<file path="src/rtl/hazard_ctrl_pkg.sv">
// -----------------------------------------------------------------------------
// hazard_ctrl_pkg
// Shared definitions for the 5-stage pipeline sequencing controller:
//   state_e   - controller state (RUN, LSTALL, STEP)
//   REG_ZERO  - architectural $zero register index (never a real dependency)
//   strobe_t  - the five pipeline-register load enables plus the two bubble
//               clears, bundled so a whole cycle's behaviour is one value
//   STRB_*    - the strobe patterns the controller can emit
// -----------------------------------------------------------------------------
package hazard_ctrl_pkg;

    typedef enum logic [1:0] {
        RUN    = 2'd0,
        LSTALL = 2'd1,
        STEP   = 2'd2
    } state_e;

    localparam logic [4:0] REG_ZERO = 5'd0;

    typedef struct packed {
        logic pc_le;
        logic if_id_le;
        logic id_ex_le;
        logic ex_mem_le;
        logic mem_wb_le;
        logic if_id_clear;
        logic id_ex_clear;
    } strobe_t;

    // Normal flow: every register advances, nothing is squashed.
    localparam strobe_t STRB_RUN   = 7'b11111_00;
    // Taken branch: fetched instruction behind the branch becomes a bubble.
    localparam strobe_t STRB_FLUSH = 7'b11111_10;
    // Load-use stall: PC and IF/ID hold, a bubble enters EX, the load and
    // everything ahead of it keep draining.
    localparam strobe_t STRB_STALL = 7'b00111_01;
    // Full freeze (memory wait or single-step hold).
    localparam strobe_t STRB_HOLD  = 7'b00000_00;
    // While in reset the front of the pipe is held empty.
    localparam strobe_t STRB_RESET = 7'b00000_11;

endpackage

</file>
<file path="src/rtl/hazard_ctrl_if.sv">
// -----------------------------------------------------------------------------
// hazard_ctrl_if
// Bundles the pipeline-facing signals of hazard_ctrl.
//   slave  : the controller (consumes ID/EX fields and status, drives strobes)
//   master : the pipeline / environment side
// Inputs to the controller:
//   id_rs, id_rt, id_uses_rt  - source operands of the instruction in ID
//   ex_rt, ex_memtoreg        - destination/load flag of the instruction in EX
//   branch_taken              - branch/jump resolved taken in ID
//   mem_busy                  - data memory not ready, freeze everything
//   step_mode, step_req       - debug single-step enable and advance pulse
//   cnt_clr                   - clear the stall counter
// Outputs from the controller:
//   pc_le .. mem_wb_le        - pipeline register load enables
//   if_id_clear, id_ex_clear  - bubble injection
//   stall_cnt                 - saturating stalled-cycle count
//   busy                      - controller not in RUN
// -----------------------------------------------------------------------------
interface hazard_ctrl_if #(
    parameter int CNT_W = 16
);
    logic [4:0]       id_rs;
    logic [4:0]       id_rt;
    logic             id_uses_rt;
    logic [4:0]       ex_rt;
    logic             ex_memtoreg;
    logic             branch_taken;
    logic             mem_busy;
    logic             step_mode;
    logic             step_req;
    logic             cnt_clr;

    logic             pc_le;
    logic             if_id_le;
    logic             id_ex_le;
    logic             ex_mem_le;
    logic             mem_wb_le;
    logic             if_id_clear;
    logic             id_ex_clear;
    logic [CNT_W-1:0] stall_cnt;
    logic             busy;

    modport slave (
        input  id_rs, id_rt, id_uses_rt, ex_rt, ex_memtoreg,
        input  branch_taken, mem_busy, step_mode, step_req, cnt_clr,
        output pc_le, if_id_le, id_ex_le, ex_mem_le, mem_wb_le,
        output if_id_clear, id_ex_clear, stall_cnt, busy
    );

    modport master (
        output id_rs, id_rt, id_uses_rt, ex_rt, ex_memtoreg,
        output branch_taken, mem_busy, step_mode, step_req, cnt_clr,
        input  pc_le, if_id_le, id_ex_le, ex_mem_le, mem_wb_le,
        input  if_id_clear, id_ex_clear, stall_cnt, busy
    );

endinterface

</file>
<file path="src/rtl/hazard_ctrl_hazard_detect.sv">
// -----------------------------------------------------------------------------
// hazard_detect
// Purely combinational load-use comparator. Flags a hazard when the
// instruction in EX is a load whose destination (rt) is a non-zero register
// that the instruction in ID reads as rs, or as rt when ID actually uses rt.
// Ports:
//   id_rs_i, id_rt_i   - source fields of the ID instruction
//   id_uses_rt_i       - ID instruction reads rt
//   ex_rt_i            - load destination held in ID/EX
//   ex_memtoreg_i      - EX instruction is a load
//   hazard_o           - load-use dependency present this cycle
// -----------------------------------------------------------------------------
module hazard_detect
    import hazard_ctrl_pkg::*;
(
    input  logic [4:0] id_rs_i,
    input  logic [4:0] id_rt_i,
    input  logic       id_uses_rt_i,
    input  logic [4:0] ex_rt_i,
    input  logic       ex_memtoreg_i,
    output logic       hazard_o
);

    logic rs_match;
    logic rt_match;

    assign rs_match = (ex_rt_i == id_rs_i);
    // rt only matters for instructions that read it (R-type, store, beq/bne);
    // for I-type ALU/loads rt is a destination and cannot create a dependency.
    assign rt_match = id_uses_rt_i && (ex_rt_i == id_rt_i);

    // Writes to $zero are discarded, so a load into $zero never stalls.
    assign hazard_o = ex_memtoreg_i && (ex_rt_i != REG_ZERO) && (rs_match || rt_match);

endmodule

</file>
<file path="src/rtl/hazard_ctrl.sv">
// -----------------------------------------------------------------------------
// hazard_ctrl
// Pipeline sequencing controller for the 5-stage MIPS core. Generates the
// load enables and bubble clears for PC, IF/ID, ID/EX, EX/MEM and MEM/WB,
// covering load-use stalls (LOAD_STALL_CYCLES bubbles), taken-branch flushes,
// data-memory wait freezes and debug single-step. Also keeps a saturating
// count of stalled cycles.
// Parameters:
//   LOAD_STALL_CYCLES - bubbles per load-use hazard (1..7)
//   CNT_W             - stall counter width (must match the interface)
// Ports:
//   clk    - system clock
//   reset  - synchronous, active-high reset
//   bus    - hazard_ctrl_if.slave, all pipeline-facing signals
// All strobes are combinational from state and inputs; the pipeline registers
// sample them on the next clk edge.
// -----------------------------------------------------------------------------
module hazard_ctrl
    import hazard_ctrl_pkg::*;
#(
    parameter int LOAD_STALL_CYCLES = 1,
    parameter int CNT_W             = 16
)
(
    input  logic           clk,
    input  logic           reset,
    hazard_ctrl_if.slave   bus
);

    // Value loaded into rem on entering LSTALL: the hazard cycle itself
    // already counts as the first bubble.
    localparam logic [2:0] REM_LOAD = 3'(LOAD_STALL_CYCLES - 1);

    state_e           state_q, state_d;
    logic [2:0]       rem_q, rem_d;
    logic [CNT_W-1:0] cnt_q, cnt_d;

    logic             hazard;
    logic             run_eval;
    logic             stall_inc;
    strobe_t          strb_fsm;
    strobe_t          strb;

    function automatic logic [CNT_W-1:0] sat_inc(input logic [CNT_W-1:0] v);
        return (&v) ? v : v + 1'b1;
    endfunction

    hazard_detect u_hazard_detect (
        .id_rs_i       (bus.id_rs),
        .id_rt_i       (bus.id_rt),
        .id_uses_rt_i  (bus.id_uses_rt),
        .ex_rt_i       (bus.ex_rt),
        .ex_memtoreg_i (bus.ex_memtoreg),
        .hazard_o      (hazard)
    );

    // Next-state and strobe decode.
    // run_eval marks cycles that behave as ordinary RUN: RUN itself, and a
    // STEP cycle released by step_req.
    always_comb begin
        state_d   = state_q;
        rem_d     = rem_q;
        strb_fsm  = STRB_RUN;
        stall_inc = 1'b0;
        run_eval  = 1'b0;

        if (bus.mem_busy) begin
            // Freeze outranks everything: state and rem are untouched, so an
            // in-progress load stall is stretched rather than consumed.
            strb_fsm  = STRB_HOLD;
            stall_inc = 1'b1;
        end else begin
            unique case (state_q)
                RUN: begin
                    if (bus.step_mode && !bus.step_req) begin
                        strb_fsm = STRB_HOLD;
                        state_d  = STEP;
                    end else begin
                        run_eval = 1'b1;
                    end
                end
                LSTALL: begin
                    strb_fsm  = STRB_STALL;
                    stall_inc = 1'b1;
                    if (rem_q <= 3'd1) begin
                        rem_d   = 3'd0;
                        state_d = bus.step_mode ? STEP : RUN;
                    end else begin
                        rem_d = rem_q - 3'd1;
                    end
                end
                STEP: begin
                    if (!bus.step_mode) begin
                        strb_fsm = STRB_HOLD;
                        state_d  = RUN;
                    end else if (bus.step_req) begin
                        run_eval = 1'b1;
                    end else begin
                        strb_fsm = STRB_HOLD;
                    end
                end
                default: begin
                    strb_fsm = STRB_HOLD;
                    state_d  = RUN;
                end
            endcase

            if (run_eval) begin
                // A branch seen together with a hazard is dropped: its
                // operands are not ready, it re-resolves after the stall.
                if (hazard) begin
                    strb_fsm  = STRB_STALL;
                    stall_inc = 1'b1;
                    if (LOAD_STALL_CYCLES > 1) begin
                        state_d = LSTALL;
                        rem_d   = REM_LOAD;
                    end
                end else if (bus.branch_taken) begin
                    strb_fsm = STRB_FLUSH;
                end
            end
        end
    end

    // Clear wins over a same-cycle increment.
    always_comb begin
        cnt_d = cnt_q;
        if (bus.cnt_clr) begin
            cnt_d = '0;
        end else if (stall_inc) begin
            cnt_d = sat_inc(cnt_q);
        end
    end

    always_ff @(posedge clk) begin
        if (reset) begin
            state_q <= RUN;
            rem_q   <= 3'd0;
            cnt_q   <= '0;
        end else begin
            state_q <= state_d;
            rem_q   <= rem_d;
            cnt_q   <= cnt_d;
        end
    end

    // Reset forces the front of the pipe empty regardless of stored state,
    // so an aborted stall or step leaves nothing behind.
    assign strb = reset ? STRB_RESET : strb_fsm;

    assign bus.pc_le       = strb.pc_le;
    assign bus.if_id_le    = strb.if_id_le;
    assign bus.id_ex_le    = strb.id_ex_le;
    assign bus.ex_mem_le   = strb.ex_mem_le;
    assign bus.mem_wb_le   = strb.mem_wb_le;
    assign bus.if_id_clear = strb.if_id_clear;
    assign bus.id_ex_clear = strb.id_ex_clear;
    assign bus.stall_cnt   = cnt_q;
    assign bus.busy        = !reset && (state_q != RUN);

endmodule

</file>
<file path="src/flat_wrapper.sv">
// flat-port wrapper written by rule: the top's interface ports become plain ports
module hazard_ctrl_flat import hazard_ctrl_pkg::*;
#(
    parameter int LOAD_STALL_CYCLES = 1,
    parameter int CNT_W             = 16
)
  (clk, reset, bus_id_rs, bus_id_rt, bus_id_uses_rt, bus_ex_rt, bus_ex_memtoreg, bus_branch_taken, bus_mem_busy, bus_step_mode, bus_step_req, bus_cnt_clr, bus_pc_le, bus_if_id_le, bus_id_ex_le, bus_ex_mem_le, bus_mem_wb_le, bus_if_id_clear, bus_id_ex_clear, bus_stall_cnt, bus_busy);
  hazard_ctrl_if #(.CNT_W(CNT_W)) bus_i ();
  input  logic clk;
  input  logic reset;
  input wire logic [$bits(bus_i.id_rs)-1:0] bus_id_rs;
  input wire logic [$bits(bus_i.id_rt)-1:0] bus_id_rt;
  input wire logic [$bits(bus_i.id_uses_rt)-1:0] bus_id_uses_rt;
  input wire logic [$bits(bus_i.ex_rt)-1:0] bus_ex_rt;
  input wire logic [$bits(bus_i.ex_memtoreg)-1:0] bus_ex_memtoreg;
  input wire logic [$bits(bus_i.branch_taken)-1:0] bus_branch_taken;
  input wire logic [$bits(bus_i.mem_busy)-1:0] bus_mem_busy;
  input wire logic [$bits(bus_i.step_mode)-1:0] bus_step_mode;
  input wire logic [$bits(bus_i.step_req)-1:0] bus_step_req;
  input wire logic [$bits(bus_i.cnt_clr)-1:0] bus_cnt_clr;
  output wire logic [$bits(bus_i.pc_le)-1:0] bus_pc_le;
  output wire logic [$bits(bus_i.if_id_le)-1:0] bus_if_id_le;
  output wire logic [$bits(bus_i.id_ex_le)-1:0] bus_id_ex_le;
  output wire logic [$bits(bus_i.ex_mem_le)-1:0] bus_ex_mem_le;
  output wire logic [$bits(bus_i.mem_wb_le)-1:0] bus_mem_wb_le;
  output wire logic [$bits(bus_i.if_id_clear)-1:0] bus_if_id_clear;
  output wire logic [$bits(bus_i.id_ex_clear)-1:0] bus_id_ex_clear;
  output wire logic [$bits(bus_i.stall_cnt)-1:0] bus_stall_cnt;
  output wire logic [$bits(bus_i.busy)-1:0] bus_busy;
  assign bus_i.id_rs = bus_id_rs;
  assign bus_i.id_rt = bus_id_rt;
  assign bus_i.id_uses_rt = bus_id_uses_rt;
  assign bus_i.ex_rt = bus_ex_rt;
  assign bus_i.ex_memtoreg = bus_ex_memtoreg;
  assign bus_i.branch_taken = bus_branch_taken;
  assign bus_i.mem_busy = bus_mem_busy;
  assign bus_i.step_mode = bus_step_mode;
  assign bus_i.step_req = bus_step_req;
  assign bus_i.cnt_clr = bus_cnt_clr;
  assign bus_pc_le = bus_i.pc_le;
  assign bus_if_id_le = bus_i.if_id_le;
  assign bus_id_ex_le = bus_i.id_ex_le;
  assign bus_ex_mem_le = bus_i.ex_mem_le;
  assign bus_mem_wb_le = bus_i.mem_wb_le;
  assign bus_if_id_clear = bus_i.if_id_clear;
  assign bus_id_ex_clear = bus_i.id_ex_clear;
  assign bus_stall_cnt = bus_i.stall_cnt;
  assign bus_busy = bus_i.busy;
  hazard_ctrl #(.LOAD_STALL_CYCLES(LOAD_STALL_CYCLES), .CNT_W(CNT_W)) u_core (.clk(clk), .reset(reset), .bus(bus_i));
endmodule
</file>
<file path="config.mk">
export PLATFORM = asap7
export DESIGN_NAME = hazard_ctrl_flat
export DESIGN_NICKNAME = d
export VERILOG_FILES = /design/src/rtl/hazard_ctrl_pkg.sv /design/src/rtl/hazard_ctrl_if.sv /design/src/rtl/hazard_ctrl_hazard_detect.sv /design/src/rtl/hazard_ctrl.sv /design/src/flat_wrapper.sv
export SDC_FILE = /design/constraint.sdc
export NUM_CORES = 1
export LEC_CHECK = 0
export ABC_AREA = 1
export BUFFER_PORTS_ARGS = -buffer_cell BUFx4_ASAP7_75t_R
export CAP_MARGIN = 20
export CORE_MARGIN = 3
export CORE_UTILIZATION = 49
export CORNER = TC
export CTS_CLUSTER_SIZE = 16
export DETAILED_ROUTE_END_ITERATION = 10
export GPL_TIMING_DRIVEN = 0
export MAX_ROUTING_LAYER = M5
export PLACE_DENSITY = 0.74
export SLEW_MARGIN = 20
export SYNTH_ARGS = -nofsm -noshare
export SYNTH_HDL_FRONTEND = slang
export SYNTH_HIERARCHICAL = 1
export SYNTH_MINIMUM_KEEP_SIZE = 0
export SYNTH_SLANG_ARGS = --single-unit
</file>
<file path="constraint.sdc">
# times in ps, capacitances in fF
create_clock -name clk -period 480 [get_ports clk]
set_input_delay 72 -clock clk [delete_from_list [all_inputs] [get_ports clk]]
set_output_delay 72 -clock clk [all_outputs]
set_load 2 [all_outputs]
</file>
== Yosys cells after proc, flatten, opt, wreduce, memory -nomap -nowiden ==
Index checks and enable logic that the tools add are counted.
W data, S select, Z words.

* Bits in registers: 21
* Latch bits: 0
* RAM bits: 0
* Memories kept: 0
* Word-level logic and storage cells: 55
* Output and inout port bits: 24
* Memory bits (read-only): 0

* Muxes and demuxes: 24
* Eq/ne operators: 7
* Bitwise gates (word level): 2
* Div/mod/pow operators: 0
* $lt $le $gt $ge: 1
* Multiply operators: 0
* Add/subtract/negate cells: 2
* Shift operators: 0
* Reductions and logical operators: 16

{| class="wikitable"
|+ Operators by type and width
! kind !! number
|-
| $mux W7 || 8
|-
| $pmux W7 S3 || 1
|-
| $add A16 B1 Y16 const B || 1
|-
| $reduce_and A16 Y1 || 1
|-
| $eq A5 B5 Y1 || 2
|-
| $mux W1 || 8
|-
| $mux W2 || 4
|-
| $pmux W2 S3 || 1
|-
| $logic_and A1 B1 Y1 || 5
|-
| $reduce_bool A5 Y1 || 1
|-
| $ne A2 B1 Y1 const B || 2
|-
| $reduce_and A2 Y1 || 2
|-
| $reduce_and A4 Y1 || 1
|-
| $le A3 B1 Y1 const B || 1
|-
| $mux W3 || 1
|-
| $sub A3 B1 Y3 const B || 1
|-
| $eq A2 B1 Y1 const B || 1
|-
| $eq A2 B2 Y1 const B || 1
|-
| $logic_not A1 Y1 || 2
|-
| $logic_not A2 Y1 || 1
|-
| $ne A2 B2 Y1 const B || 1
|-
| $not A1 Y1 || 2
|-
| $pmux W1 S2 || 1
|-
| $reduce_bool A2 Y1 || 1
|-
| 2 further kinds || 2
|}

== Depth between registers and ports, before layout ==
Gate-level depths: netlist of the first run.

* Word-level depth: 9
* Depth in mapped cells: 9
* Depth with buffers taken out: 9

== Hierarchy ==
The synthesis of the first run kept the hierarchy.

{| class="wikitable"
|+ By module, submodules not included
! module !! times used !! seq. area each (um2) !! area each (um2) !! cells each
|-
| hazard_ctrl || 1 || 4.957 || 18.560 || 166
|-
| hazard_detect || 1 || 0.000 || 2.843 || 22
|}

== Least setup slack after synthesis of the first run ==
OpenSTA, ideal clock, no wires.

* Path kind: input -> register
* Start point: input port bus_id_rt[0]
* End point: register u_core.cnt_q[6] (netlist: u_core/bus.stall_cnt[6])
* Stages: 9
* Arrival time: 275.6 ps
* Data required time: 459.5 ps
* Path buffers: 0
* Slack: 184.0 ps
* Cell sequence: XOR2x2 -> NOR2x1 -> NAND3x1 -> AOI21x1 -> AOI21x1 -> INVx2 -> NAND2x2 -> OAI21x1 -> NOR2x1

* Longest elaborated chain between the ends: 8

{| class="wikitable"
|+ RTL lines
! item !! line !! RTL
|-
| start, declared || flat_wrapper.sv:12 || <nowiki>input wire logic [$bits(bus_i.id_rt)-1:0] bus_id_rt;</nowiki>
|-
| $eq A5 B5 Y1 || hazard_ctrl_hazard_detect.sv:30 || <nowiki>assign rt_match = id_uses_rt_i && (ex_rt_i == id_rt_i);</nowiki>
|-
| $logic_and A1 B1 Y1 || hazard_ctrl_hazard_detect.sv:30 ||
|-
| $logic_or A1 B1 Y1 || hazard_ctrl_hazard_detect.sv:33 || <nowiki>assign hazard_o = ex_memtoreg_i && (ex_rt_i != REG_ZERO) && (rs_match || rt_match);</nowiki>
|-
| $logic_and A1 B1 Y1 || hazard_ctrl_hazard_detect.sv:33 ||
|-
| net u_core.hazard || hazard_ctrl.sv:38 || <nowiki>logic hazard;</nowiki>
|-
| $mux W1 || hazard_ctrl.sv:111 || <nowiki>if (hazard) begin</nowiki>
|-
| $mux W1 || hazard_ctrl.sv:108 || <nowiki>if (run_eval) begin</nowiki>
|-
| $mux W1 || hazard_ctrl.sv:67 || <nowiki>if (bus.mem_busy) begin</nowiki>
|-
| $reduce_and A2 Y1 (no source line) || n/a ||
|-
| end signal, assigned || hazard_ctrl.sv:143 || <nowiki>cnt_q <= cnt_d;</nowiki>
|-
| end, declared || hazard_ctrl.sv:36 || <nowiki>logic [CNT_W-1:0] cnt_q, cnt_d;</nowiki>
|}

The timed path passes the listed nets, and every way through them passes these cells.
A chain may end at the register's enable or synchronous reset.

== Worst setup path after layout of the first run ==
* Start point: input port bus_ex_rt[0]
* End point: output port bus_if_id_clear

* Longest elaborated chain between the ends: 8

{| class="wikitable"
|+ RTL lines
! item !! line !! RTL
|-
| start, declared || flat_wrapper.sv:14 || <nowiki>input wire logic [$bits(bus_i.ex_rt)-1:0] bus_ex_rt;</nowiki>
|-
| $eq A5 B5 Y1 || hazard_ctrl_hazard_detect.sv:30 ||
|-
| $logic_and A1 B1 Y1 || hazard_ctrl_hazard_detect.sv:30 ||
|-
| $logic_or A1 B1 Y1 || hazard_ctrl_hazard_detect.sv:33 ||
|-
| $logic_and A1 B1 Y1 (*) || hazard_ctrl_hazard_detect.sv:33 ||
|-
| net u_core.hazard || hazard_ctrl.sv:38 ||
|-
| $mux W7 (*) || hazard_ctrl.sv:111 ||
|-
| $mux W7 (*) || hazard_ctrl.sv:108 ||
|-
| $mux W7 (*) || hazard_ctrl.sv:67 ||
|-
| $mux W7 (*) || hazard_ctrl.sv:149 || <nowiki>assign strb = reset ? STRB_RESET : strb_fsm;</nowiki>
|-
| end, declared || flat_wrapper.sv:26 || <nowiki>output wire logic [$bits(bus_i.if_id_clear)-1:0] bus_if_id_clear;</nowiki>
|}

Mark *: on every way through the listed nets, which the timed path passes. The rest lies on a longest branch.

==> key figures, run 1 <==
Run status
  • Outcome: finished, final reports clean

Routing
  • Final ANT Viol Nets: 0
  • Initial DRT Pass Iterations: 2
  • Drt wl/cell: 1.849 um
  • Routed WL: 527 um
  • Vias/cell: 5.740
  • Initial DRC count: 7
  • DRC violations left: 0
  • Detailed-route via count: 1636

Synth
  • Synth cell count leaders: NOR2x1, NAND2x1, INVx1, AOI21x1, DFFHQNx1
  • Top-count cell post-synth: NOR2x1
  • Synth Cell Area: 21.40 um2
  • Total number of yosys warnings: 34
  • Yosys top cell area share: 0.2316
  • Synth cell types: 22
  • Ys flop type: DFFHQNx1
  • Sequential area share after synthesis: 0.2316
  • Synthesized net count: 212
  • Number of cells produced by synthesis: 188
  • Leading area contributor after synthesis: DFFHQNx1
  • Ranking of synthesized cells by area: DFFHQNx1, NOR2x1, NAND2x1, AOI21x1, XOR2x2
  • Synth Register Bits: 17
  • Asr flop ratio synth: 0
  • Mean Syn Cell Area: 0.1138 um2

Setup path
  • CP Launch Type: primary input
  • CP peak stage delay: 34 ps
  • CP max-delay cell: XOR2x2
  • Critical path cell sequence: BUFx4 -> XOR2x2 -> NOR2x1 -> NAND3x1 -> AOI21x1 -> INVx1 -> AND3x1 -> AO21x1 -> BUFx4
  • FF-to-FF setup slack: 208 ps
  • Worst Setup End Kind: output port
  • Worst-path fanout max: 3
  • Worst path arrival time: 269 ps
  • Setup CP Type: in -> out
  • Most frequent CP cell: BUFx4
  • CP required: 408 ps

Clock network
  • Num CTS Buffers: 3
  • Post-CTS Resized: 0
  • Hold_buf cts: 0
  • Clk sinks: 17
  • Worst-case clock buffer depth: 2
  • Root Driver: BUFx2
  • TritonCTS clock tree: done
  • Clock transition at path regs: 30 ps
  • Post-CTS Repair Setup Buffers: 0
  • Latest clock arrival within the worst-skew pair: 46 ps
  • H-tree depth: 1

Power
  • Reg power frac: 0.478
  • Leakage: 24.67 nW
  • Pint: 0.06329 mW
  • Pwr dens: 3195 nW/um2
  • Worst-case vdd ir drop: 1.301 mV
  • Switching share of total power: 0.2879
  • Clk pwr share: 0.249
  • Combinational power share: 0.274
  • Psw: 0.02560 mW

Layout
  • Fill cell count: 237
  • Synthesis-to-finish area growth: 30.04%
  • Area of the multi-input gates: 14.71 um2
  • Final Cell Area: 27.83 um2
  • Fin nets: 264
  • Non-Filler Instances: 285
  • Diode count: 0
  • Share of cells above drive strength 1: 0.3556
  • Reg area: 4.957 um2

STA
  • Final Hold Slack: 58.92 ps
  • Endpoints failing hold: 0
  • # setup viols final: 0
  • Crit path time final: 341.1 ps
  • Slew HR: 0.7125
  • Worst Max-Slew Pin Slew: 92.01 ps
  • Post-route setup slack: 138.9 ps
  • Highest clock rate: 2932 MHz
  • Fin Clk Skew: 3.914 ps
  • Setup TNS: 0 ps
  • Slew Limit Fails: 0
  • Period utilization: 0.7106
  • Unrepaired setup endpoints after global routing: false

Floorplanning
  • Total Die Area: 159.0 um2
  • Core Region: 40.58 um2
  • Initial core utilization: 0.5275
  • Ports: 48
  • Die Span X: 12.61 um
  • Chip Height: 12.61 um
  • Row Count: 23

GRT
  • First-pass GRT wire length: 824 um
  • Largest net degree at the start of global routing: 11
  • Number of global-route vias before repair: 1677
  • Total track usage: 0.05202
  • Grt ovf: 0

Hold path
  • Hold Path Class: reg -> reg

Job
  • MaxCap Viol Count: 0

Place
  • IO buf count: 47
  • Post-DP Area: 27.54 um2
  • Inst Count DP: 281
  • Post-DP HPWL: 471.7 um
  • Dpl ws: 132.4 ps
  • GP Congestion: 0.5448
==> stage by stage <==
step                total power, mW  utilization
finish                      0.08892       0.6860
global route                0.09127       0.6860
CTS                         0.08931       0.6860
detailed placement          0.06890       0.6788
global placement            0.06848       0.6788
floorplan                   0.05892            -
==> placed cells by master (no fill, tap or decap) <==
| cell type | n |
|---|---|
| INVx2 | 4 |
| NOR2x1 | 38 |
| OAI21x1 | 12 |
| OA211x2 | 1 |
| NAND2x1 | 29 |
| OR3x1 | 2 |
| AND2x2 | 3 |
| XNOR2x2 | 1 |
| AO21x1 | 3 |
| XOR2x2 | 12 |
| OR2x4 | 1 |
| NAND2x2 | 5 |
| BUFx2 | 7 |
| DFFHQNx1 | 17 |
| INVx1 | 26 |
| BUFx4 | 47 |
| OA21x2 | 1 |
| AND3x1 | 2 |
| NOR3x1 | 3 |
| BUFx6f | 1 |
| AOI21x1 | 20 |
| NOR2x2 | 2 |
| NAND3x1 | 2 |
==> power groups by stage <==
stage	Combinational [mW]	Sequential, mW	Clock, mW
floorplan	0.0146	0.0443	0
global placement	0.0242	0.0443	0
detailed placement	0.0246	0.0443	0
CTS	0.0246	0.0425	0.0222
global route	0.0254	0.0425	0.0233
finish	0.0243	0.0425	0.0221
==> critical path, delay by kind of cell <==
| kind | cells | cell delay [ps] |
|---|---|---|
| compound gates | 2 | 39 |
| xor+xnor | 1 | 34 |
| buf+inv | 3 | 66 |
| simple gates | 3 | 57 |
==> sequential cells by signal (all words and copies together) (netlist names) <==
name                  cells
u_core/state_q            1
u_core/bus.stall_cnt     16
==> cell type report <==
cell class,count,area share
multi-input cells,137,0.5285
flip-flops and latches,17,0.1781
repair buffers,47,0.1723
inverters,30,0.04924
well taps,46,0.04819
plain buffers,4,0.01310
clock buffers,4,0.01048
==> cell families (layout without fill, tap and decap cells) <==
logic type | count (synthesis) | in the layout | share of synthesized area
flops | 17 | 17 | 0.2316
buf+inv | 34 | 85 | 0.08106
compound gates | 37 | 37 | 0.1969
simple gates | 87 | 87 | 0.3931
xor+xnor | 13 | 13 | 0.09741
==> path summary, 6_finish.rpt <==
path                             from                  endpoint  depth (start not counted)
max                      bus_ex_rt[0]           bus_if_id_clear                          9
min          u_core/bus.stall_cnt[15]  u_core/bus.stall_cnt[15]                          1
max reg2reg   u_core/bus.stall_cnt[0]  u_core/bus.stall_cnt[11]                          7
min reg2reg  u_core/bus.stall_cnt[15]  u_core/bus.stall_cnt[15]                          1
==> routing by layer <==
layer	wire length, um	up-vias	GRT usage
M1	-	678	-
M2	162	827	0.06719
M3	255	88	0.08071
M4	62	43	0.02746
M5	47	0	0.02069
M6	0	0	-
M7	0	-	-
No activity file was read; power rests on OpenSTA's default activity.
==> run 2: changes to the inputs <==
Settings changed: ABC_AREA 1 to 0, PLACE_DENSITY 0.74 to 0.77.
Clock period 480 ps to 320 ps, I/O delays scaled along.
==> run 2 against run 1 <==
Largest cell class unchanged. Routed wire length is 9.3% lower. Non-clock buffer count is 4 higher. Global-route usage rose by 0.062 points. Highest routed layer unchanged.
==> key figures, run 2 <==
Synth
  • Asr flop ratio synth: 0 (unchanged)
  • Leading area contributor after synthesis: DFFHQNx1
  • Total number of yosys warnings: 34 (unchanged)
  • Top-count cell post-synth: INVx1
  • Sequential area share after synthesis: 0.2845 (+0.05291)
  • Mean Syn Cell Area: 0.1272 um2 (+12%)
  • Ys flop type: DFFHQNx1
  • Ranking of synthesized cells by area: DFFHQNx1, AO31x2, AND3x1, XNOR2x2, INVx1
  • Synth Register Bits: 17 (unchanged)
  • Synth cell count leaders: INVx1, DFFHQNx1, AND3x1, OR3x1, NOR2x1
  • Synth cell types: 29 (+32%)
  • Synth Cell Area: 17.42 um2 (-19%)
  • Synthesized net count: 161 (-24%)
  • Yosys top cell area share: 0.2845 (+0.05291)
  • Number of cells produced by synthesis: 137 (-27%)

STA
  • Highest clock rate: 3202 MHz
  • Period utilization: 0.9758
  • Crit path time final: 312.3 ps
  • Slew Limit Fails: 0 (unchanged)
  • Unrepaired setup endpoints after global routing: false
  • Slew HR: 0.7763 (+0.06382)
  • Fin Clk Skew: 3.318 ps (-0.5962 ps)
  • Setup TNS: 0 ps (unchanged)
  • Worst Max-Slew Pin Slew: 71.58 ps (-20.42 ps)
  • Endpoints failing hold: 0 (unchanged)
  • # setup viols final: 0 (unchanged)

Clock network
  • Root Driver: BUFx2
  • Num CTS Buffers: 3 (unchanged)
  • Clk sinks: 17 (unchanged)
  • Clock transition at path regs: 31 ps (about the same)
  • Worst-case clock buffer depth: 2 (unchanged)
  • Post-CTS Repair Setup Buffers: 0 (unchanged)
  • Post-CTS Resized: 0 (unchanged)
  • TritonCTS clock tree: done
  • H-tree depth: 1 (unchanged)
  • Latest clock arrival within the worst-skew pair: 45 ps (about the same)
  • Hold_buf cts: 0 (unchanged)

Place
  • IO buf count: 47 (unchanged)
  • Post-DP Area: 23.44 um2 (-15%)
  • Post-DP HPWL: 420.4 um (-11%)
  • Inst Count DP: 226 (-20%)
  • GP Congestion: 0.5621 (+3.2%)

Layout
  • Reg area: 4.957 um2 (unchanged)
  • Area of the multi-input gates: 11.04 um2 (-25%)
  • Final Cell Area: 23.82 um2 (-14%)
  • Share of cells above drive strength 1: 0.4762 (+0.1205)
  • Commonest non-fill, non-tap cell in the layout: BUFx4
  • Fill cell count: 183 (-23%)
  • Max FFs per register: 16 (unchanged)
  • Core Util, Final: 0.7138 (+0.02790)
  • Most frequent cells in the layout: BUFx4, INVx1, DFFHQNx1
  • Non-Filler Instances: 231 (-19%)
  • Diode count: 0 (unchanged)
  • Fin nets: 214 (-19%)
  • Synthesis-to-finish area growth: 36.74%

Setup path
  • Worst-path fanout max: 3 (unchanged)
  • Crit path buf inv count: 3 (unchanged)
  • Largest delay contributor family on the critical path: simple AND/OR/NAND/NOR gates
  • Critical path cell sequence: BUFx4 -> XNOR2x1 -> AND4x1 -> AND3x1 -> OA211x2 -> NOR2x1 -> AND2x2 -> BUFx2 -> BUFx4
  • Worst path arrival time: 264 ps (-5 ps)
  • CP max-delay cell: AND4x1
  • CP peak stage delay: 31 ps (-3 ps)
  • Setup CP Type: in -> out
  • Most frequent CP cell: BUFx4
  • CP Launch Type: primary input
  • Worst Setup End Kind: output port
  • CP required: 272 ps (-136 ps)

Floorplanning
  • Ports: 48 (unchanged)
  • Total Die Area: 143.1 um2 (-10%)
  • Row Count: 21 (-8.7%)
  • Chip Height: 11.96 um (-5.1%)
  • Core Region: 33.37 um2 (-18%)
  • Initial core utilization: 0.5221 (-0.005426)
  • Die Span X: 11.96 um (-5.1%)

Power
  • Worst-case vdd ir drop: 3.221 mV (+150%)
  • Leakage: 22.46 nW (-8.9%)
  • Pwr dens: 5319 nW/um2 (+67%)

GRT
  • Number of global-route vias before repair: 1452 (-13%)
  • First-pass GRT wire length: 733 um (-11%)
  • Total track usage: 0.05264 (+0.0006201)
  • Largest net degree at the start of global routing: 11 (unchanged)
  • Grt ovf: 0 (unchanged)

Routing
  • Detailed-route via count: 1470 (-10%)
  • Final ANT Viol Nets: 0 (unchanged)
  • Routed WL: 478 um (-9.3%)
  • Vias/cell: 6.364 (+11%)
  • DRC violations left: 0 (unchanged)
  • Drt wl/cell: 2.069 um (+12%)
  • Initial DRC count: 37 (+30)
  • Initial DRT Pass Iterations: 3 (+1)

Job
  • MaxCap Viol Count: 0 (unchanged)

Hold path
  • Hold Path Class: in -> reg

Run status
  • Outcome: finished, final reports clean
==> run 2: cell type report <==
cell class | instances | share of cell area
Multi-Input combinational cell | 93 | 0.4633
Timing Repair Buffer | 48 | 0.2050
Tap cell | 42 | 0.05141
Inverter | 20 | 0.03672
Clock buffer | 4 | 0.01224
Sequential cell | 17 | 0.2081
Buffer | 7 | 0.02326
==> run 2: path summary, 6_finish.rpt <==
| kind | slack [ps] | cells after the start | end | start |
|---|---|---|---|---|
| setup / recovery | 8 | 9 | bus_pc_le | bus_ex_rt[2] |
| hold / removal | 32 | 3 | u_core/bus.stall_cnt[11] | bus_cnt_clr |
| setup reg to reg | 52 | 5 | u_core/bus.stall_cnt[2] | u_core/bus.stall_cnt[11] |
| hold reg to reg | 57 | 1 | u_core/bus.stall_cnt[15] | u_core/bus.stall_cnt[15] |
==> run 2: through the flow <==
step	total power, mW	setup slack, ps	hold WS (ps)
finish	0.1267	7.743	32.08
global route	0.1304	3.760	31.79
floorplan	0.08183	27.31	54.10
global placement	0.09616	-8.171	56.91
CTS	0.1267	4.337	31.81
detailed placement	0.09650	-9.643	57.87
==> run 2: routing by layer <==
metal	vias to the layer above	global-route usage	wire (um)
M1	584	-	-
M4	28	0.04226	90
M3	97	0.07127	198
M6	0	-	0
M2	761	0.07229	153
M7	-	-	0
M5	0	0.01508	36
==> run 2: kinds of logic (layout without fill, tap and decap cells) <==
kind of cell	count (synthesis)	count (layout)	share of synthesized area
AOI/OAI and AO/OA	28	28	0.2259
xor gates and xnor gates	10	10	0.09540
buffers and inverters	27	79	0.08201
DFF	17	17	0.2845
and+or+nand+nor	55	55	0.3121
==> run 2: power breakdown <==
part           switching, mW  leakage [nW]  internal [mW]  total, mW
Clock                 0.0203         0.273         0.0128     0.0331
Combinational         0.0121          18.5         0.0179     0.0300
Sequential          0.000710          3.73         0.0629     0.0636
==> run 2: worst register-to-register path, stage by stage (launching register included) <==
cell      delay (ps)
DFFHQNx1          77
OR5x2             70
NOR3x1            30
AND2x2            33
OR4x1             22
OA211x2           26
==> run 3: changes to the inputs <==
Settings changed: SYNTH_HIERARCHICAL 1 to not set, SYNTH_MINIMUM_KEEP_SIZE 0 to not set.
==> run 3 against run 2 <==
The run now ends with setup timing unresolved. Highest routed layer unchanged. Die area shrank 0.62%. Clock skew is essentially flat. Flip-flop and latch count is the same. Cell count grew 6.1%. Combinational power grew 21%. Register-to-register slack lost 57 ps. First-iteration DRC count grew 5.4%. Clock power shrank 2%.
==> key figures, run 3 <==
Floorplanning
  • Total Die Area: 142.2 um2 (-0.62%)
  • Chip Height: 11.93 um (-0.31%)
  • Die Span X: 11.93 um (-0.31%)
  • Row Count: 21 (unchanged)
  • Core Region: 33.37 um2 (unchanged)
  • Ports: 48 (unchanged)
  • Initial core utilization: 0.5155 (-0.006562)

Setup path
  • Largest delay contributor family on the critical path: simple AND/OR/NAND/NOR gates
  • Worst path arrival time: 358 ps (+94 ps)
  • R2r endpoint: u_core.bus.stall_cnt[9]
  • Critical Path Sink: u_core.bus.stall_cnt[9]
  • CP required: 353 ps (+81 ps)
  • Most frequent CP cell: OR5x1
  • Setup CP Type: reg -> reg
  • Worst Setup End Kind: register
  • CP peak stage delay: 64 ps (+33 ps)
  • Critical path cell sequence: OR5x1 -> OR5x1 -> OR3x1 -> AO31x2 -> BUFx6f -> NAND3x2 -> AND3x2
  • Worst-path fanout max: 8 (+5)
  • R2r worst-path depth: 7 (+2)
  • Crit path buf inv count: 1 (-2)
  • CP Launch Type: register
  • CP max-delay cell: DFFHQNx1
  • Critical path depth: 7 (-2)
  • Critical R2R Launch: u_core.bus.stall_cnt[3]
  • CP startpoint: u_core.bus.stall_cnt[3]
  • FF-to-FF setup slack: -5 ps (-57 ps)

Synth
  • Post-synthesis xor/xnor area fraction: 0.09322 (-0.002177)
  • Sequential area share after synthesis: 0.2881 (+0.003617)
  • Total number of yosys warnings: 1 (-97%)
  • Mean Syn Cell Area: 0.1238 um2 (-2.7%)
  • Leading area contributor after synthesis: DFFHQNx1
  • Ranking of synthesized cells by area: DFFHQNx1, AO21x1, XNOR2x2, INVx1, NAND3x2
  • Ys flop type: DFFHQNx1
  • Yosys top cell area share: 0.2881 (+0.003617)
  • Synth cell count leaders: INVx1, AO21x1, DFFHQNx1, NOR2x1, XNOR2x2
  • Synth cell types: 29 (unchanged)
  • Post-synthesis compound-gate area fraction: 0.2102 (-0.01577)
  • Synthesized net count: 163 (+1.2%)
  • Synthesized-area fraction occupied by adder cells: 0 (unchanged)
  • Simple-gate area share of the yosys netlist: 0.3102 (-0.001964)
  • Main combinational cell family by area after synthesis: simple AND/OR/NAND/NOR gates
  • Synth Register Bits: 17 (unchanged)
  • Asr flop ratio synth: 0 (unchanged)
  • Synth Cell Area: 17.20 um2 (-1.3%)
  • Top-count cell post-synth: INVx1
  • Number of cells produced by synthesis: 139 (+1.5%)

Clock network
  • H-tree depth: 1 (unchanged)
  • Hold_buf cts: 0 (unchanged)
  • Num CTS Buffers: 3 (unchanged)
  • Latest clock arrival within the worst-skew pair: 45 ps (about the same)
  • Root Driver: BUFx2
  • TritonCTS clock tree: done
  • Worst-case clock buffer depth: 2 (unchanged)
  • Clock transition at path regs: 30 ps (about the same)
  • Clk sinks: 17 (unchanged)

GRT
  • First-pass GRT wire length: 695 um (-5.2%)
  • Grt ovf: 0 (unchanged)
  • Number of global-route vias before repair: 1399 (-3.7%)
  • Largest net degree at the start of global routing: 11 (unchanged)
  • Total track usage: 0.05116 (-0.001483)

Hold path
  • Min-delay src: bus_step_mode
  • Hold Path Class: in -> reg

STA
  • # setup viols final: 9 (+9)
  • Highest clock rate: 3080 MHz (-3.8%)
  • Unrepaired setup endpoints after global routing: true
  • Slew Limit Fails: 0 (unchanged)
  • Fin Clk Skew: 3.294 ps (-0.02381 ps)
  • Post-route setup slack: -4.694 ps (-12.44 ps)
  • Worst Max-Slew Pin Slew: 49.59 ps (-21.99 ps)
  • Slew HR: 0.8450 (+0.06872)
  • Final Hold Slack: 40.40 ps (+8.320 ps)
  • Period utilization: 1.015 (+0.03887)
  • Crit path time final: 324.7 ps (+12.44 ps)
  • Setup TNS: -19.56 ps (-19.56 ps)
  • Endpoints failing hold: 0 (unchanged)

Power
  • Psw: 0.03512 mW (+6.0%)
  • Leakage: 25.20 nW (+12%)
  • Switching share of total power: 0.2655 (+0.003967)
  • Pint: 0.09714 mW (+3.8%)
  • Worst-case vdd ir drop: 3.944 mV (+22%)
  • Pwr dens: 5287 nW/um2 (-0.60%)
  • Reg power frac: 0.479 (-0.023)
  • Clk pwr share: 0.246 (-0.015)
  • Combinational power share: 0.275 (+0.038)

Layout
  • Max FFs per register: 16 (unchanged)
  • Most frequent cells in the layout: BUFx4, INVx1, AO21x1, DFFHQNx1, BUFx3
  • Commonest non-fill, non-tap cell in the layout: BUFx4
  • Fill cell count: 204 (+11%)
  • Synthesis-to-finish area growth: 45.43%
  • Diode count: 0 (unchanged)
  • Share of cells above drive strength 1: 0.5419 (+0.06568)
  • Fin nets: 228 (+6.5%)

Routing
  • Vias/cell: 5.710 (-10%)
  • Drt wl/cell: 1.861 um (-10%)
  • Initial DRT Pass Iterations: 2 (-1)
  • DRC violations left: 0 (unchanged)
  • Final ANT Viol Nets: 0 (unchanged)
  • Routed WL: 456 um (-4.6%)
  • Detailed-route via count: 1399 (-4.8%)
  • Initial DRC count: 39 (+5.4%)

Run status
  • Violations in the final reports: setup timing
  • Outcome: finished, violations left

Job
  • MaxCap Viol Count: 0 (unchanged)

Place
  • IO buf count: 47 (unchanged)
  • GP Congestion: 0.5247 (-6.7%)
  • Post-DP HPWL: 391.8 um (-6.8%)
==> run 3: cell count changes after synthesis, moves of 4 or more <==
cell | before | now
AND3x2 | 0 | 4
INVx2 | 0 | 4
XNOR2x1 | 4 | 0
AND3x1 | 12 | 5
AO21x1 | 6 | 17
==> run 3: through the flow <==
stage / cells / total power [mW] / cell area, um2 / worst slack (ps) / utilization
finish: 245 / 0.1323 / 25.02 / -4.694 / 0.7497
global route: 245 / 0.1358 / 25.02 / -12.49 / 0.7497
CTS: 239 / 0.1320 / 24.25 / -5.911 / 0.7265
detailed placement: 228 / 0.1002 / 23.28 / -24.72 / 0.6977
global placement: 228 / 0.09974 / 23.28 / -24.22 / 0.6977
floorplan: 139 / 0.08547 / 17.26 / -10.40 / -
==> run 3: layer usage <==
metal / vias to the layer above / routed length, um / track usage
M7: - / 0 / -
M6: 0 / 0 / -
M5: 0 / 10 / 0.01079
M4: 15 / 108 / 0.04795
M3: 84 / 210 / 0.07722
M2: 713 / 126 / 0.05849
M1: 587 / - / -
==> run 3: logic make-up (layout without fill, tap and decap cells) <==
logic type | Yosys count | count (layout)
AND/OR/NAND/NOR | 50 | 50
AO/OA/AOI/OAI | 32 | 32
buffers and inverters | 30 | 94
flip-flops | 17 | 17
XOR/XNOR | 10 | 10
==> run 3: timing repair <==
| action | 4_1_cts | 5_1_grt |
|---|---|---|
| endpoints found under the setup margin | 15 | 16 |
| gates cloned | 0 | 1 |
| gates resized for setup | 0 | 3 |
| pin swaps | 4 | 4 |
| setup buffers | 7 | 6 |
==> run 3: worst min path at each step <==
stage | end | slack (ps) | cells past startpoint
2_1_floorplan | u_core.bus.stall_cnt[15] | 55 | 1
3_3_place_gp | u_core.bus.stall_cnt[15] | 57 | 1
3_5_place_dp | u_core.bus.stall_cnt[15] | 58 | 1
4_1_cts | u_core.state_q[1] | 39 | 2
5_1_grt | u_core.state_q[1] | 39 | 2
6_report | u_core.state_q[1] | 40 | 2
==> run 3: power groups by stage <==
stage / sequential, mW / combinational [mW] / clock [mW]
floorplan: 0.0664 / 0.0191 / 0
detailed placement: 0.0665 / 0.0337 / 0
global route: 0.0634 / 0.0380 / 0.0344
CTS: 0.0634 / 0.0356 / 0.0330
global placement: 0.0665 / 0.0333 / 0
finish: 0.0634 / 0.0363 / 0.0326
==> run 3: area by class of cell <==
type / count / area, um2 / area share
Timing Repair Buffer: 61 / 6.080 / 0.2430
Buffer: 5 / 0.5103 / 0.02040
Tap cell: 42 / 1.225 / 0.04895
Sequential cell: 17 / 4.957 / 0.1981
Clock buffer: 4 / 0.2916 / 0.01166
Inverter: 24 / 1.108 / 0.04429
Multi-Input combinational cell: 92 / 10.85 / 0.4336
